**src/rtl/ex_dispatch_pkg.sv**
```systemverilog
// Shared definitions for the step-counter dispatch block: function codes,
// FSM states, weight register indices and data widths.
package ex_dispatch_pkg;

    localparam int DATA_W      = 10;
    localparam int FUNCT_W     = 3;
    localparam int IDX_W       = 3;
    localparam int CMD_W       = 20;
    localparam int NUM_WEIGHTS = 6;

    localparam logic [FUNCT_W-1:0] FN_RESET  = 3'd0;
    localparam logic [FUNCT_W-1:0] FN_COUNT  = 3'd1;
    localparam logic [FUNCT_W-1:0] FN_UPDATE = 3'd2;

    localparam logic [IDX_W-1:0] IDX_THETA1_1 = 3'd0;
    localparam logic [IDX_W-1:0] IDX_THETA1_2 = 3'd1;
    localparam logic [IDX_W-1:0] IDX_THETA2_1 = 3'd2;
    localparam logic [IDX_W-1:0] IDX_THETA2_2 = 3'd3;
    localparam logic [IDX_W-1:0] IDX_ALPHA1   = 3'd4;
    localparam logic [IDX_W-1:0] IDX_ALPHA2   = 3'd5;

    typedef enum logic [1:0] {
        ST_IDLE   = 2'd0,
        ST_ISSUE  = 2'd1,
        ST_WAIT   = 2'd2,
        ST_RETIRE = 2'd3
    } state_e;

    function automatic logic idx_valid(input logic [IDX_W-1:0] idx);
        return (idx <= IDX_ALPHA2);
    endfunction

endpackage

```
**src/rtl/ex_dispatch_if.sv**
```systemverilog
// Command and execute-block signal bundle for ex_dispatch; slave is the
// dispatcher side, master is the command source / execute-block side.
interface ex_dispatch_if #(parameter int CNT_W = 16);
    import ex_dispatch_pkg::*;

    logic                 cmd_valid;
    logic                 cmd_ready;
    logic [FUNCT_W-1:0]   cmd_funct;
    logic [CMD_W-1:0]     cmd_data;
    logic [DATA_W-1:0]    ex_A;
    logic [DATA_W-1:0]    ex_B;
    logic [FUNCT_W-1:0]   ex_funct;
    logic [DATA_W-1:0]    ex_theta1_1;
    logic [DATA_W-1:0]    ex_theta1_2;
    logic [DATA_W-1:0]    ex_theta2_1;
    logic [DATA_W-1:0]    ex_theta2_2;
    logic [DATA_W-1:0]    ex_alpha1;
    logic [DATA_W-1:0]    ex_alpha2;
    logic                 ex_valid;
    logic                 ex_step;
    logic [CNT_W-1:0]     step_count;
    logic                 err;

    modport slave (
        input  cmd_valid, cmd_funct, cmd_data, ex_step,
        output cmd_ready, ex_A, ex_B, ex_funct,
               ex_theta1_1, ex_theta1_2, ex_theta2_1, ex_theta2_2, ex_alpha1, ex_alpha2,
               ex_valid, step_count, err
    );

    modport master (
        output cmd_valid, cmd_funct, cmd_data, ex_step,
        input  cmd_ready, ex_A, ex_B, ex_funct,
               ex_theta1_1, ex_theta1_2, ex_theta2_1, ex_theta2_2, ex_alpha1, ex_alpha2,
               ex_valid, step_count, err
    );

endinterface

```
**src/rtl/ex_weight_regs.sv**
```systemverilog
// Six 10-bit classifier weight registers with an indexed write port;
// out-of-range indices are dropped and flagged on wr_err.
module ex_weight_regs
    import ex_dispatch_pkg::*;
(
    input  logic              clk,
    input  logic              rst_n,
    input  logic              wr_en,
    input  logic [IDX_W-1:0]  wr_idx,
    input  logic [DATA_W-1:0] wr_data,
    output logic [DATA_W-1:0] theta1_1,
    output logic [DATA_W-1:0] theta1_2,
    output logic [DATA_W-1:0] theta2_1,
    output logic [DATA_W-1:0] theta2_2,
    output logic [DATA_W-1:0] alpha1,
    output logic [DATA_W-1:0] alpha2,
    output logic              wr_err
);

    logic [DATA_W-1:0] theta1_1_r;
    logic [DATA_W-1:0] theta1_2_r;
    logic [DATA_W-1:0] theta2_1_r;
    logic [DATA_W-1:0] theta2_2_r;
    logic [DATA_W-1:0] alpha1_r;
    logic [DATA_W-1:0] alpha2_r;

    // Indexed weight write; reset clears every weight.
    always_ff @(posedge clk or negedge rst_n) begin
        if (!rst_n) begin
            theta1_1_r <= 10'd0;
            theta1_2_r <= 10'd0;
            theta2_1_r <= 10'd0;
            theta2_2_r <= 10'd0;
            alpha1_r   <= 10'd0;
            alpha2_r   <= 10'd0;
        end else if (wr_en) begin
            case (wr_idx)
                IDX_THETA1_1: theta1_1_r <= wr_data;
                IDX_THETA1_2: theta1_2_r <= wr_data;
                IDX_THETA2_1: theta2_1_r <= wr_data;
                IDX_THETA2_2: theta2_2_r <= wr_data;
                IDX_ALPHA1:   alpha1_r   <= wr_data;
                IDX_ALPHA2:   alpha2_r   <= wr_data;
                default: begin
                end
            endcase
        end
    end

    assign wr_err   = wr_en && !idx_valid(wr_idx);
    assign theta1_1 = theta1_1_r;
    assign theta1_2 = theta1_2_r;
    assign theta2_1 = theta2_1_r;
    assign theta2_2 = theta2_2_r;
    assign alpha1   = alpha1_r;
    assign alpha2   = alpha2_r;

endmodule

```
**src/rtl/ex_dispatch.sv**
```systemverilog
// Command dispatcher for the step classifier: issues count samples to the
// execute block, retires edge-detected results into a saturating counter.
module ex_dispatch
    import ex_dispatch_pkg::*;
#(
    parameter int EX_LAT = 1,
    parameter int CNT_W  = 16
) (
    input  logic        clk,
    input  logic        rst_n,
    ex_dispatch_if.slave bus
);

    localparam int                WAIT_W    = (EX_LAT > 1) ? $clog2(EX_LAT) : 1;
    localparam logic [WAIT_W-1:0] WAIT_LAST = WAIT_W'((EX_LAT > 1) ? (EX_LAT - 2) : 0);
    localparam logic              HAS_WAIT  = (EX_LAT > 1);
    localparam logic [CNT_W-1:0]  CNT_MAX   = {CNT_W{1'b1}};

    state_e               state_r;
    state_e               state_next_s;
    logic [WAIT_W-1:0]    wait_cnt_r;
    logic [WAIT_W-1:0]    wait_cnt_next_s;
    logic [DATA_W-1:0]    ex_a_r;
    logic [DATA_W-1:0]    ex_b_r;
    logic [FUNCT_W-1:0]   ex_funct_r;
    logic                 ex_valid_r;
    logic                 cmd_ready_r;
    logic [CNT_W-1:0]     step_count_r;
    logic                 prev_step_r;
    logic                 err_r;
    logic                 accept_s;
    logic                 wr_en_s;
    logic                 wr_err_s;
    logic                 cmd_data_unused_s;

    assign accept_s          = bus.cmd_valid && (state_r == ST_IDLE);
    assign wr_en_s           = accept_s && (bus.cmd_funct == FN_UPDATE);
    assign cmd_data_unused_s = ^bus.cmd_data[CMD_W-1:13];

    // Next-state logic; only a count command leaves IDLE.
    always_comb begin
        state_next_s    = state_r;
        wait_cnt_next_s = wait_cnt_r;
        case (state_r)
            ST_IDLE: begin
                if (accept_s && (bus.cmd_funct == FN_COUNT)) begin
                    state_next_s = ST_ISSUE;
                end else begin
                    state_next_s = ST_IDLE;
                end
            end
            ST_ISSUE: begin
                wait_cnt_next_s = {WAIT_W{1'b0}};
                if (HAS_WAIT) begin
                    state_next_s = ST_WAIT;
                end else begin
                    state_next_s = ST_RETIRE;
                end
            end
            ST_WAIT: begin
                if (wait_cnt_r == WAIT_LAST) begin
                    state_next_s = ST_RETIRE;
                end else begin
                    wait_cnt_next_s = wait_cnt_r + WAIT_W'(1);
                end
            end
            ST_RETIRE: begin
                state_next_s = ST_IDLE;
            end
            default: begin
                state_next_s = ST_IDLE;
            end
        endcase
    end

    // State, handshake strobes, command datapath and result retirement.
    always_ff @(posedge clk or negedge rst_n) begin
        if (!rst_n) begin
            state_r      <= ST_IDLE;
            wait_cnt_r   <= {WAIT_W{1'b0}};
            ex_a_r       <= 10'd0;
            ex_b_r       <= 10'd0;
            ex_funct_r   <= FN_RESET;
            ex_valid_r   <= 1'b0;
            cmd_ready_r  <= 1'b1;
            step_count_r <= {CNT_W{1'b0}};
            prev_step_r  <= 1'b0;
            err_r        <= 1'b0;
        end else begin
            state_r     <= state_next_s;
            wait_cnt_r  <= wait_cnt_next_s;
            ex_valid_r  <= (state_next_s == ST_ISSUE);
            cmd_ready_r <= (state_next_s == ST_IDLE);
            if (accept_s) begin
                case (bus.cmd_funct)
                    FN_RESET: begin
                        step_count_r <= {CNT_W{1'b0}};
                        prev_step_r  <= 1'b0;
                        ex_funct_r   <= FN_RESET;
                    end
                    FN_COUNT: begin
                        ex_a_r     <= bus.cmd_data[9:0];
                        ex_b_r     <= bus.cmd_data[19:10];
                        ex_funct_r <= FN_COUNT;
                    end
                    FN_UPDATE: begin
                        if (wr_err_s) begin
                            err_r <= 1'b1;
                        end else begin
                            ex_funct_r <= FN_UPDATE;
                        end
                    end
                    default: begin
                        err_r <= 1'b1;
                    end
                endcase
            end else if (state_r == ST_RETIRE) begin
                // Count only rising edges of the classifier output, saturating.
                if (bus.ex_step && !prev_step_r && (step_count_r != CNT_MAX)) begin
                    step_count_r <= step_count_r + CNT_W'(1);
                end
                prev_step_r <= bus.ex_step;
            end
        end
    end

    ex_weight_regs u_weight_regs (
        .clk      (clk),
        .rst_n    (rst_n),
        .wr_en    (wr_en_s),
        .wr_idx   (bus.cmd_data[12:10]),
        .wr_data  (bus.cmd_data[9:0]),
        .theta1_1 (bus.ex_theta1_1),
        .theta1_2 (bus.ex_theta1_2),
        .theta2_1 (bus.ex_theta2_1),
        .theta2_2 (bus.ex_theta2_2),
        .alpha1   (bus.ex_alpha1),
        .alpha2   (bus.ex_alpha2),
        .wr_err   (wr_err_s)
    );

    assign bus.cmd_ready  = cmd_ready_r;
    assign bus.ex_A       = ex_a_r;
    assign bus.ex_B       = ex_b_r;
    assign bus.ex_funct   = ex_funct_r;
    assign bus.ex_valid   = ex_valid_r;
    assign bus.step_count = step_count_r;
    assign bus.err        = err_r;

endmodule

```
**src/flat_wrapper.sv**
```systemverilog
// flat-port wrapper written by rule: the top's interface ports become plain ports
module ex_dispatch_flat import ex_dispatch_pkg::*;
#(
    parameter int EX_LAT = 1,
    parameter int CNT_W  = 16
)
  (clk, rst_n, bus_cmd_valid, bus_cmd_funct, bus_cmd_data, bus_ex_step, bus_cmd_ready, bus_ex_A, bus_ex_B, bus_ex_funct, bus_ex_theta1_1, bus_ex_theta1_2, bus_ex_theta2_1, bus_ex_theta2_2, bus_ex_alpha1, bus_ex_alpha2, bus_ex_valid, bus_step_count, bus_err);
  ex_dispatch_if #(.CNT_W(CNT_W)) bus_i ();
  input  logic clk;
  input  logic rst_n;
  input wire logic [$bits(bus_i.cmd_valid)-1:0] bus_cmd_valid;
  input wire logic [$bits(bus_i.cmd_funct)-1:0] bus_cmd_funct;
  input wire logic [$bits(bus_i.cmd_data)-1:0] bus_cmd_data;
  input wire logic [$bits(bus_i.ex_step)-1:0] bus_ex_step;
  output wire logic [$bits(bus_i.cmd_ready)-1:0] bus_cmd_ready;
  output wire logic [$bits(bus_i.ex_A)-1:0] bus_ex_A;
  output wire logic [$bits(bus_i.ex_B)-1:0] bus_ex_B;
  output wire logic [$bits(bus_i.ex_funct)-1:0] bus_ex_funct;
  output wire logic [$bits(bus_i.ex_theta1_1)-1:0] bus_ex_theta1_1;
  output wire logic [$bits(bus_i.ex_theta1_2)-1:0] bus_ex_theta1_2;
  output wire logic [$bits(bus_i.ex_theta2_1)-1:0] bus_ex_theta2_1;
  output wire logic [$bits(bus_i.ex_theta2_2)-1:0] bus_ex_theta2_2;
  output wire logic [$bits(bus_i.ex_alpha1)-1:0] bus_ex_alpha1;
  output wire logic [$bits(bus_i.ex_alpha2)-1:0] bus_ex_alpha2;
  output wire logic [$bits(bus_i.ex_valid)-1:0] bus_ex_valid;
  output wire logic [$bits(bus_i.step_count)-1:0] bus_step_count;
  output wire logic [$bits(bus_i.err)-1:0] bus_err;
  assign bus_i.cmd_valid = bus_cmd_valid;
  assign bus_i.cmd_funct = bus_cmd_funct;
  assign bus_i.cmd_data = bus_cmd_data;
  assign bus_i.ex_step = bus_ex_step;
  assign bus_cmd_ready = bus_i.cmd_ready;
  assign bus_ex_A = bus_i.ex_A;
  assign bus_ex_B = bus_i.ex_B;
  assign bus_ex_funct = bus_i.ex_funct;
  assign bus_ex_theta1_1 = bus_i.ex_theta1_1;
  assign bus_ex_theta1_2 = bus_i.ex_theta1_2;
  assign bus_ex_theta2_1 = bus_i.ex_theta2_1;
  assign bus_ex_theta2_2 = bus_i.ex_theta2_2;
  assign bus_ex_alpha1 = bus_i.ex_alpha1;
  assign bus_ex_alpha2 = bus_i.ex_alpha2;
  assign bus_ex_valid = bus_i.ex_valid;
  assign bus_step_count = bus_i.step_count;
  assign bus_err = bus_i.err;
  ex_dispatch #(.EX_LAT(EX_LAT), .CNT_W(CNT_W)) u_core (.clk(clk), .rst_n(rst_n), .bus(bus_i));
endmodule
```
**config.mk**
```make
export PLATFORM = ihp-sg13g2
export DESIGN_NAME = ex_dispatch_flat
export DESIGN_NICKNAME = d
export VERILOG_FILES = /design/src/rtl/ex_dispatch_pkg.sv /design/src/rtl/ex_dispatch_if.sv /design/src/rtl/ex_weight_regs.sv /design/src/rtl/ex_dispatch.sv /design/src/flat_wrapper.sv
export SDC_FILE = /design/constraint.sdc
export NUM_CORES = 1
export LEC_CHECK = 0
export BUFFER_PORTS_ARGS = -buffer_cell sg13g2_buf_2
export CORE_UTILIZATION = 57
export DETAILED_ROUTE_END_ITERATION = 8
export GPL_ROUTABILITY_DRIVEN = 0
export PLACE_DENSITY = 0.91
export SKIP_LAST_GASP = 1
export SYNTH_ARGS = -nofsm -noshare
export SYNTH_HDL_FRONTEND = slang
export SYNTH_SLANG_ARGS = --single-unit
```
**constraint.sdc**
```tcl
create_clock -name clk -period 1.83 [get_ports clk]
set_clock_uncertainty 0.1 [all_clocks]
set_input_delay 0.366 -clock clk [delete_from_list [all_inputs] [get_ports clk]]
set_output_delay 0.366 -clock clk [all_outputs]
set_load 0.005 [all_outputs]
```
# Yosys cells after proc, flatten, opt, wreduce, memory -nomap -nowiden
# Index checks and enable logic that the tools add are counted.
word_totals:
  reg_bits: 106
  output_inout_bits: 102
  wordCells: 79
classes:
  n_addsub: 2
  n_lt_le_gt_ge: 1
  eq_ne: 15
  n_mux: 16
  bitwise_logic: 1
  n_reduce_logical: 28
op_table:
  columns: ["op", "n"]
  rows:
  - ["$mux 16", 4]
  - ["$add 16x1->16 const B", 1]
  - ["$ne 16x16->1 const B", 1]
  - ["$reduce_and 2->1", 8]
  - ["$eq 3x2->1 const B", 3]
  - ["$pmux 3 s3", 1]
  - ["$reduce_and 3->1", 3]
  - ["$pmux 2 s4", 1]
  - ["$eq 3x1->1 const B", 2]
  - ["$eq 3x3->1 const B", 2]
  - ["$logic_and 1x1->1", 6]
  - ["$logic_not 3->1", 2]
  - ["$mux 1", 6]
  - ["$ne 2x2->1 const B", 3]
  - ["$reduce_bool 2->1", 3]
  - ["$eq 2x1->1 const B", 2]
  - ["$eq 2x2->1 const B", 2]
  - ["$logic_not 2->1", 2]
  - ["$pmux 1 s2", 2]
  - ["$le 3x3->1 const B", 1]
  - ["$mux 3", 1]
  - ["$reduce_bool 3->1", 1]
  - ["$logic_not 1->1", 2]
  - ["$mux 2", 1]
  - ["3 further kinds", 3]

# Longest topological paths before layout
# Gate-level depths: netlist of the first run.
logic_depth:
  word_depth: 6
  depth_mapped: 6

# Modules after synthesis
# A second synthesis of the first run with hierarchy kept.
hier_totals:
  cells_unflattened: 339
  hier_area_um2: 8043.1
modules_own_cells:
  columns: ["module", "instances", "cells_per_inst", "area_each_um2"]
  rows:
  - ["ex_weight_regs", 1, 138, 4238.4]
  - ["ex_dispatch", 1, 201, 3804.7]

# Worst setup path after synthesis of the first run
# Ideal clock, no wire load.
synth_timing:
  kind: "input port to flip-flop"
  from: "input port bus_cmd_valid"
  to: "register u_core.u_weight_regs.alpha1_r[0], in the netlist u_core.u_weight_regs.alpha1[0]"
  t_arrival_ps: 1107
  t_required_ps: 1608
  setup_slack_ps: 501
  path_stages: 5
  path_cell_list: "nand2b_2 > or4_1 > nor4_1 > buf_2 > mux2_1"
synth_between:
  elab_chain_cells: 3
synth_lines:
  columns: ["element", "line_no", "source"]
  rows:
  - ["start: declaration", "flat_wrapper.sv:11", "input wire logic [$bits(bus_i.cmd_valid)-1:0] bus_cmd_valid;"]
  - ["$logic_and 1x1->1", "ex_dispatch.sv:36", "assign accept_s = bus.cmd_valid && (state_r == ST_IDLE);"]
  - ["$logic_and 1x1->1", "ex_dispatch.sv:37", "assign wr_en_s = accept_s && (bus.cmd_funct == FN_UPDATE);"]
  - ["$reduce_and 2->1 (no source line)", null, null]
  - ["end signal: assignment", "ex_weight_regs.sv:42", "IDX_ALPHA1: alpha1_r <= wr_data;"]
  - ["end: declaration", "ex_weight_regs.sv:24", "logic [DATA_W-1:0] alpha1_r;"]
# Every way passes these cells.
# A chain may end at the register's enable or synchronous reset.

# Worst setup path after layout of the first run
layout_timing:
  from: "register u_core.state_r[0]"
  to: "register u_core.u_weight_regs.alpha2_r[3], in the netlist u_core.u_weight_regs.alpha2[3]"
layout_between:
  elab_chain_cells: 4
layout_lines:
  columns: ["element", "line_no", "source"]
  rows:
  - ["start: declaration", "ex_dispatch.sv:19", "state_e state_r;"]
  - ["start signal: assignment", "ex_dispatch.sv:90", "state_r <= state_next_s;"]
  - ["$logic_not 2->1", "ex_dispatch.sv:36", null]
  - ["$logic_and 1x1->1", "ex_dispatch.sv:36", null]
  - ["$logic_and 1x1->1", "ex_dispatch.sv:37", null]
  - ["$reduce_and 2->1 (no source line)", null, null]
  - ["end signal: assignment", "ex_weight_regs.sv:43", "IDX_ALPHA2: alpha2_r <= wr_data;"]
  - ["end: declaration", "ex_weight_regs.sv:25", "logic [DATA_W-1:0] alpha2_r;"]
# Every way passes these cells.

==> impl_results.md, run 1 <==
* # clock sinks at 104
* Lkg Pwr at 298.6 nW
* Core ar. at 13,340 um2
* Buffers on Ports at 127
* Fin. Hold Viols at 0
* Root cell of the clock tree: buf_4
* Post-Route Utilization at 72.80%
* Gate Count Post-Synth at 333
* Yosys cell types at 31
* # rows at 30
* Maximum Capacitance Violations at 0
* First-pass GRT wire length at 25.27 mm
* Final critical-path required period at 1559 ps
* H-tree levels at 4
* Hold path cells at 2
* Post-Syn Nets at 360
* Slew @ Worst Pin at 317.0 ps
* Chip width at 153.2 um
* Routed Antenna Nets at 0
* Yosys reg bits at 104
* Relative slew slack at 87.36%
* Worst hold margin at 128.9 ps
* Max Freq at 641.5 MHz
* Sequential area share after synthesis at 63.95%
* Nets@finish at 530
* Post-synthesis compound-gate area fraction at 4.849%
* Pwr Density at 664.7 nW/um2
* Vias in the first global route at 3,443
* Initial Utilization at 59.74%
* Clock slew at reported path FFs at 40 ps
* Slew Limit Fails at 0
* Largest net degree at the start of global routing at 17
* Inserted Diodes at 0
* Total Neg Setup Slack at 0 ps
* Metal4 WL post-DR at 774 um
* CTS resizes at 0
* Most common cell after layout, fill and taps aside: buf_2
* Simple-Gate Fraction of Synth Area at 10.25%
* Clock Latency Late Sink at 330 ps
* Final worst path period share at 85.18%
* Setup crit end kind: register
* Worst EP required at 1940 ps
* Crit Path Category: reg -> reg
* Drt total wl at 16.55 mm
* Routed vias at 3,252
* Hold WC Path Type: in -> reg
* Syn-to-layout area delta at 21.86%
* Die Y at 153.2 um
* Drt wl/cell at 32.50 um
* Mux cell area share after synthesis at 18.45%
* Failing checks: max-fanout violations
* Die ar. at 23,480 um2
* # DRC at 0
* YS warnings at 1
* Critical Path Fanout Max at 8
* Maximum vdd drop at 8465 uV
* Final setup fails at 0
* Most frequent cells in the layout: buf_2, dfrbpq_1, mux2_1, buf_1, inv_1
* Routed Metal2 length at 8.809 mm
* Routed vias/inst at 6.389
* # IOs at 129
* Post-CTS setup buffers at 0
* Hold-fix buffers, CTS at 0
* Post-DP HPWL at 13.14 mm
* Share of post-route cells with drive strength above 1 at 30.26%
* Num CTS Buffers at 17
* Total grt overflow at 0
* Worst setup SP type: register
* Avg Inst Size Synth at 23.93 um2
* Drt pass-1 iters at 4
* Tap cell count at 0
* R2r worst-path depth at 6
* TritonCTS clock tree: built
* Max-fanout violation count at 1
* GRT Util Overall at 9.563%
* RSZ-0062 raised after global routing: no
* DRC marker count from the first detailed-route iteration at 238
* Antenna violations before repair at 0
* Status: finished, violations left
* Predominant post-synthesis flop cell: dfrbpq_1
* Metal3 wire len at 6.948 mm
* Largest family of logic cells by synthesized area: multiplexers
* Clock Path Buffers at 2
* XOR/XNOR Fraction of Synth Area at 0.1822%
* Post-Syn Area at 7967 um2
* Worst Path Arrival at 1660 ps
-- cells in the mapped netlist, types with 2 or more instances --
cell | count | area share, %
dfrbpq_1 | 104 | 64
mux2_1 | 81 | 18
a21oi_1 | 18 | 2.0
nor2_1 | 14 | 1.3
inv_1 | 12 | 0.82
nand3_1 | 12 | 1.4
o21ai_1 | 11 | 1.3
nand2_1 | 9 | 0.82
nor3_1 | 7 | 0.80
buf_2 | 6 | 0.68
nand2b_1 | 6 | 0.68
and2_1 | 5 | 0.57
nand4_1 | 5 | 0.68
nor4_1 | 5 | 0.68
a21o_1 | 4 | 0.64
a22oi_1 | 4 | 0.54
and3_1 | 4 | 0.64
buf_1 | 4 | 0.36
nand3b_1 | 3 | 0.48
or2_1 | 3 | 0.34
a221oi_1 | 2 | 0.36
buf_4 | 2 | 0.36
nor3_2 | 2 | 0.41
nor4_2 | 2 | 0.55
or3_1 | 2 | 0.32
-- final timing paths --
kind                                     from                              to  slack, ps
max                         u_core.state_r[0]  u_core.u_weight_regs.alpha2[3]        270
min                          bus_cmd_data[19]              u_core.bus.ex_B[9]        130
max reg2reg                 u_core.state_r[0]  u_core.u_weight_regs.alpha2[3]        270
min reg2reg                u_core.prev_step_r              u_core.prev_step_r        200
max in group asynchronous               rst_n              u_core.bus.ex_B[5]        970
min in group asynchronous               rst_n  u_core.u_weight_regs.alpha1[8]        150
-- metal layers --
| metal | part of all wire (%) | GRT usage, % | vias to the layer above |
|---|---|---|---|
| Metal2 | 53 | 24.64 | 1497 |
| Metal5 | 0.073 | 0 | - |
| Metal1 | - | - | 1617 |
| Metal4 | 4.7 | 0.5436 | 2 |
| Metal3 | 42 | 14.36 | 136 |
-- flip-flops by register name, summed over array words and instances (netlist names) --
register	cells
u_core.u_weight_regs.theta1_1	10
u_core.u_weight_regs.theta1_2	10
u_core.u_weight_regs.theta2_1	10
u_core.bus.step_count	16
u_core.u_weight_regs.alpha2	10
u_core.u_weight_regs.theta2_2	10
u_core.bus.ex_funct	2
u_core.bus.ex_A	10
u_core.bus.err	1
u_core.bus.ex_B	10
u_core.bus.ex_valid	1
u_core.state_r	2
u_core.bus.cmd_ready	1
u_core.u_weight_regs.alpha1	10
u_core.prev_step_r	1
-- layout make-up --
type / instances / area (um2)
fillers: 543 / 3627
tie cells: 1 / 7.258
multi-input cells: 204 / 2687
repair buffers: 163 / 1419
flip-flops and latches: 104 / 5095
inverters: 12 / 65.32
clock inverters: 8 / 43.55
clock buffers: 17 / 391.9
-- worst max-delay path, cell delays in order, from the launching register on --
cell and delay [ps]:
dfrbpq_1 210, nand2b_2 150, or4_1 250, nor2_2 100
nand4_1 250, buf_2 210, mux2_1 160
-- logic make-up after synthesis --
kind of cell | Yosys count
XOR/XNOR | 1
multiplexers | 81
buffers and inverters | 24
flip-flops | 104
AO/OA/AOI/OAI | 39
AND/OR/NAND/NOR | 83
other | 1
-- stage by stage --
| stage | area, um2 | setup slack, ps | cells | total power, mW |
|---|---|---|---|---|
| 6_report | 9709 | 271.1 | 509 | 6.453 |
| 5_1_grt | 9709 | 162.5 | 509 | 6.721 |
| 4_1_cts | 9709 | 276.0 | 509 | 6.486 |
| 3_5_place_dp | 9273 | 145.5 | 484 | 5.302 |
| 3_3_place_gp | 9273 | 250.5 | 484 | 5.243 |
| 2_1_floorplan | 7967 | 501.4 | 333 | 4.617 |
-- report_power, final --
| group | total, mW | internal [mW] | switching (mW) |
|---|---|---|---|
| logic | 1.13 | 0.607 | 0.528 |
| clock network | 1.19 | 0.672 | 0.516 |
| registers | 4.13 | 3.86 | 0.268 |
| total | 6.45 | 5.14 | 1.31 |
Note: power is estimated with default switching activity, not from simulation.
==> run 2, diff against run 1 <==
--- a/config.mk
+++ b/config.mk
@@ -6,10 +6,12 @@
 export NUM_CORES = 1
 export LEC_CHECK = 0
 export BUFFER_PORTS_ARGS = -buffer_cell sg13g2_buf_2
-export CORE_UTILIZATION = 57
+export CORE_MARGIN = 20
+export CORE_UTILIZATION = 58
+export CTS_BUF_LIST = sg13g2_buf_8
 export DETAILED_ROUTE_END_ITERATION = 8
 export GPL_ROUTABILITY_DRIVEN = 0
-export PLACE_DENSITY = 0.91
+export PLACE_DENSITY = 0.92
 export SKIP_LAST_GASP = 1
 export SYNTH_ARGS = -nofsm -noshare
 export SYNTH_HDL_FRONTEND = slang
==> run 2 against run 1 <==
First-iteration DRC count down 29%. Via count rose by 2.0%. Non-clock buffer count decreased by 4. Design area hardly changed. Clock power hardly changed. Highest routed layer unchanged. Die area is 5.3% higher. Sequential power barely moved. Critical path depth is the same. Sequential cell count unchanged. The flow still finishes with violations (max-fanout violations).
==> impl_results.md, run 2 (synthesis results as in run 1) <==
* First-pass GRT wire length at 25.82 mm
* GRT Util Overall at 9.662%
* Clock Latency Late Sink at 220 ps
* P_int at 5.162 mW
* Initial Utilization at 60.23%
* Sequential Power Share at 63.4%
* Largest stage delay, worst path at 250 ps
* Largest register FFs at 16
* Switch share at 20.84%
* Drt total wl at 17.37 mm
* Inserted Diodes at 0
* Final critical-path required period at 1592 ps
* Critical Path Fanout Max at 8
* Most frequent cells in the layout: buf_2, dfrbpq_1, mux2_1, buf_1, inv_1
* Buffers on Ports at 127
* Num CTS Buffers at 17
* Post-route cell area at 9700 um2
* P_sw at 1.360 mW
* Slew @ Worst Pin at 297.1 ps
* # rows at 30
* Post-CTS setup buffers at 0
* Worst path cell trace: nand2b_2, or4_1, nor4_1, buf_1, buf_2, mux2_1
* TritonCTS clock tree: built
* Fin worst setup slack at 238.3 ps
* Chip width at 157.2 um
* Die Y at 157.2 um
* Slew Limit Fails at 0
* Worst slack, placed at 144.8 ps
* Tap cell count at 0
* Setup crit end kind: register
* Cell Area, Placed at 9255 um2
* Logic pwr share at 17.8%
* Maximum Capacitance Violations at 0
* Total grt overflow at 0
* H-tree levels at 4
* # DRC at 0
* Fin. Hold Viols at 0
* Worst Path Arrival at 1600 ps
* Worst EP required at 1840 ps
* Lkg Pwr at 295.3 nW
* RSZ-0062 raised after global routing: no
* Drt wl/cell at 34.39 um
* Largest net degree at the start of global routing at 17
* Vias in the first global route at 3,416
* Hold WC Path Type: reg -> reg
* Share of post-route cells with drive strength above 1 at 31.09%
* Final worst path period share at 86.98%
* Worst setup SP type: register
* Syn-to-layout area delta at 21.75%
* Hold-fix buffers, CTS at 0
* Total power at 6.522 mW
* CP max stage cell: or4_1
* Routed Antenna Nets at 0
* Total Neg Setup Slack at 0 ps
* Core ar. at 13,230 um2
* DRC marker count from the first detailed-route iteration at 168
* Routed vias at 3,316
* Post-DP HPWL at 13.67 mm
* Antenna violations before repair at 0
* Most common cell after layout, fill and taps aside: buf_2
* # IOs at 129
* Clock Path Buffers at 2
* Relative slew slack at 88.15%
* Status: finished, violations left
* # clock sinks at 104
* Clock slew at reported path FFs at 30 ps
* Drt pass-1 iters at 4
* Pwr Density at 672.4 nW/um2
* Max-fanout violation count at 1
* Routed vias/inst at 6.566
* Final setup fails at 0
* Clk pwr share at 18.8%
* Metal3 wire len at 7.566 mm
* CTS resizes at 0
* Die ar. at 24,710 um2
* Root cell of the clock tree: buf_8
* Routed Metal2 length at 8.999 mm
* Nets@finish at 526
* Maximum vdd drop at 4726 uV
* Metal4 WL post-DR at 767 um
* Failing checks: max-fanout violations
* Crit Path Category: reg -> reg
* Max Freq at 628.2 MHz
[run 2: changes by cell type in the layout (fill, tap and decap cells not counted), sizes merged]
cell  previous run  this run
buf            180       176
[run 2: metrics by stage]
step | cells | utilization, % | hold WS [ps]
after global placement | 480 | 69.97 | 171.9
after CTS | 505 | 73.33 | 205.9
after floorplan | 333 | - | 169.3
final | 505 | 73.33 | 204.0
after global routing | 505 | 73.33 | 217.1
after detailed placement | 480 | 69.97 | 196.4
[run 2: per-layer routing]
metal   up-vias  part of all wire (%)  global-route usage, %
Metal2     1587                    52                  24.85
Metal5        -                  0.20                      0
Metal3      113                    44                  14.61
Metal1     1614                     -                      -
Metal4        2                   4.4                 0.4511
[run 2: path summary, 6_finish.rpt]
| check | from | endpoint | slack (ps) | depth (start not counted) |
|---|---|---|---|---|
| setup reg to reg | u_core.state_r[0] | u_core.u_weight_regs.alpha1[4] | 240 | 6 |
| max in group asynchronous | rst_n | u_core.u_weight_regs.alpha2[3] | 790 | 3 |
| hold reg to reg | u_core.bus.ex_funct[0] | u_core.bus.ex_funct[0] | 200 | 2 |
| min in group asynchronous | rst_n | u_core.u_weight_regs.theta2_2[5] | 280 | 1 |
| hold / removal | u_core.bus.ex_funct[0] | u_core.bus.ex_funct[0] | 200 | 2 |
| setup / recovery | u_core.state_r[0] | u_core.u_weight_regs.alpha1[4] | 240 | 6 |
[run 2: layout make-up]
cell class | instances | area, um2
timing repair buffer | 159 | 1401
clock inverter | 8 | 43.55
inverter | 12 | 65.32
multi-input combinational | 204 | 2687
sequential | 104 | 5095
fill | 529 | 3527
tie | 1 | 7.258
clock buffer | 17 | 401.0
[run 2: power by group through the flow]
stage	Combinational, mW	Sequential [mW]	Clock [mW]
floorplan	0.515	4.10	0
global placement	1.11	4.13	0
detailed placement	1.17	4.16	0
CTS	1.17	4.14	1.24
global route	1.27	4.18	1.32
finish	1.16	4.14	1.22
[run 2: worst max-delay path: cells and delay by family (launching register included)]
kind,cells,cell delay (ps)
buffers and inverters,2,360
multiplexers,1,200
AND/OR/NAND/NOR,3,610
flip-flops,1,210
==> run 3, diff against run 2 <==
--- a/config.mk
+++ b/config.mk
@@ -5,13 +5,13 @@
 export SDC_FILE = /design/constraint.sdc
 export NUM_CORES = 1
 export LEC_CHECK = 0
-export BUFFER_PORTS_ARGS = -buffer_cell sg13g2_buf_2
 export CORE_MARGIN = 20
-export CORE_UTILIZATION = 58
+export CORE_UTILIZATION = 62
 export CTS_BUF_LIST = sg13g2_buf_8
 export DETAILED_ROUTE_END_ITERATION = 8
+export DONT_BUFFER_PORTS = 1
 export GPL_ROUTABILITY_DRIVEN = 0
-export PLACE_DENSITY = 0.92
+export PLACE_DENSITY = 0.86
 export SKIP_LAST_GASP = 1
 export SYNTH_ARGS = -nofsm -noshare
 export SYNTH_HDL_FRONTEND = slang
==> run 3 against run 2 <==
The flow still finishes with violations (max-fanout violations). Count of clock-buffer cells in the layout unchanged. Sequential share of layout area up 7.9 points. Cell count down 28%. Sequential cell count unchanged. Via count down 18%. Register-to-register slack better by 100 ps. First-iteration DRC count up 29%.
==> impl_results.md, run 3 (synthesis results as in run 1) <==
* Drt wl/cell at 41.83 um
* CTS resizes at 0
* Setup crit end kind: register
* Nets@finish at 385
* GRT Util Overall at 8.837%
* Tap cell count at 0
* Root cell of the clock tree: buf_8
* Relative slew slack at 87.17%
* Total Neg Setup Slack at 0 ps
* Max Freq at 671.1 MHz
* Pwr Density at 722.0 nW/um2
* Antenna violations before repair at 0
* Final worst path period share at 81.43%
* Launching point of the worst reg2reg path: u_core.state_r[0]
* CP max stage cell: buf_1
* Worst Path Arrival at 1500 ps
* Buffers on Ports at 0
* Final critical-path required period at 1490 ps
* Critical Path Source: u_core.state_r[0]
* # clock sinks at 104
* Largest register FFs at 16
* Clock Latency Late Sink at 230 ps
* Fin. Hold Viols at 0
* Drt pass-1 iters at 5
* Vias in the first global route at 2,749
* Initial Utilization at 64.43%
* Routed vias/inst at 7.489
* # IOs at 129
* Metal3 wire len at 6.755 mm
* Crit Path Category: reg -> reg
* Share of post-route cells with drive strength above 1 at 6.593%
* R2R Setup Slk at 340 ps
* Total grt overflow at 0
* Most frequent cells in the layout: dfrbpq_1, mux2_1, inv_1, a21oi_1, buf_1
* Post-CTS setup buffers at 0
* Largest stage delay, worst path at 270 ps
* CP bufs+invs at 1
* Most common cell after layout, fill and taps aside: dfrbpq_1
* Die ar. at 23,520 um2
* Total power at 6.086 mW
* Routed vias at 2,726
* Critical Path Fanout Max at 8
* Levels on crit path at 5
* Chip width at 153.4 um
* Worst setup SP type: register
* Worst EP required at 1840 ps
* Maximum Capacitance Violations at 0
* TritonCTS clock tree: built
* Critical R2R Capture: u_core.u_weight_regs.alpha1[3]
* Routed Antenna Nets at 0
* Slew @ Worst Pin at 321.6 ps
* Largest net degree at the start of global routing at 105
* Num CTS Buffers at 17
* Drt total wl at 15.23 mm
* Hold-fix buffers, CTS at 0
* Worst path cell trace: nand2b_2, or4_1, nor4_1, buf_1, mux2_1
* RSZ-0062 raised after global routing: no
* Max-fanout violation count at 1
* Core ar. at 12,370 um2
* Final setup fails at 0
* Placed cells at 339
* First-pass GRT wire length at 22.64 mm
* Slew Limit Fails at 0
* DRC marker count from the first detailed-route iteration at 217
* # DRC at 0
* Hold WC Path Type: in -> async
* H-tree levels at 4
* # rows at 29
* Failing checks: max-fanout violations
* Final non-filler cell total at 364
* Syn-to-layout area delta at 5.807%
* Routed Metal2 length at 7.997 mm
* Lkg Pwr at 299.3 nW
* Status: finished, violations left
* R2r worst-path depth at 5
* Die Y at 153.4 um
* Post-DP HPWL at 11.76 mm
* Clock slew at reported path FFs at 30 ps
* Cell class contributing the biggest share of worst-path delay: simple AND/OR/NAND/NOR gates
* Worst setup path end: u_core.u_weight_regs.alpha1[3]
* Maximum vdd drop at 3707 uV
* Inserted Diodes at 0
* Clock Path Buffers at 2
* Metal4 WL post-DR at 449 um
-- run 3: how the worst min path moves through the flow --
| stage | endpoint | slack [ps] | cells past startpoint |
|---|---|---|---|
| final | u_core.u_weight_regs.theta2_2[7] | 150 | 0 |
| after global routing | u_core.u_weight_regs.theta2_2[6] | 140 | 1 |
| after CTS | u_core.bus.ex_funct[0] | 140 | 2 |
| after detailed placement | u_core.state_r[1] | 210 | 1 |
| after global placement | u_core.prev_step_r | 190 | 2 |
| after floorplan | u_core.bus.ex_funct[1] | 170 | 2 |
-- run 3: routing by layer --
metal	GRT usage, %	up-vias	share of wire, %
Metal2	22.85	1302	53
Metal3	13.60	93	44
Metal5	0	-	0.16
Metal4	0	2	2.9
Metal1	-	1329	-
-- run 3: power by group --
| part | switching (mW) | internal (mW) | total, mW |
|---|---|---|---|
| Clock | 0.526 | 0.690 | 1.22 |
| Combinational | 0.305 | 0.331 | 0.636 |
| Sequential | 0.366 | 3.87 | 4.23 |
-- run 3: cell type report --
cell class	count	area, um2
inverters	12	65.32
flip-flops and latches	104	5095
repair buffers	18	130.6
fillers	530	3935
tie cells	1	7.258
clock inverters	8	43.55
multi-input cells	204	2687
clock buffers	17	401.0
-- run 3: through the flow --
step           hold WS [ps]  worst slack [ps]  instance area [um2]  util [%]
2_1_floorplan         169.3             501.4                 7967         -
3_3_place_gp          186.1             311.5                 7985     64.58
3_5_place_dp          205.2             268.6                 7985     64.58
4_1_cts               143.3             353.8                 8430     68.17
5_1_grt               141.9             275.6                 8430     68.17
6_report              146.6             339.9                 8430     68.17
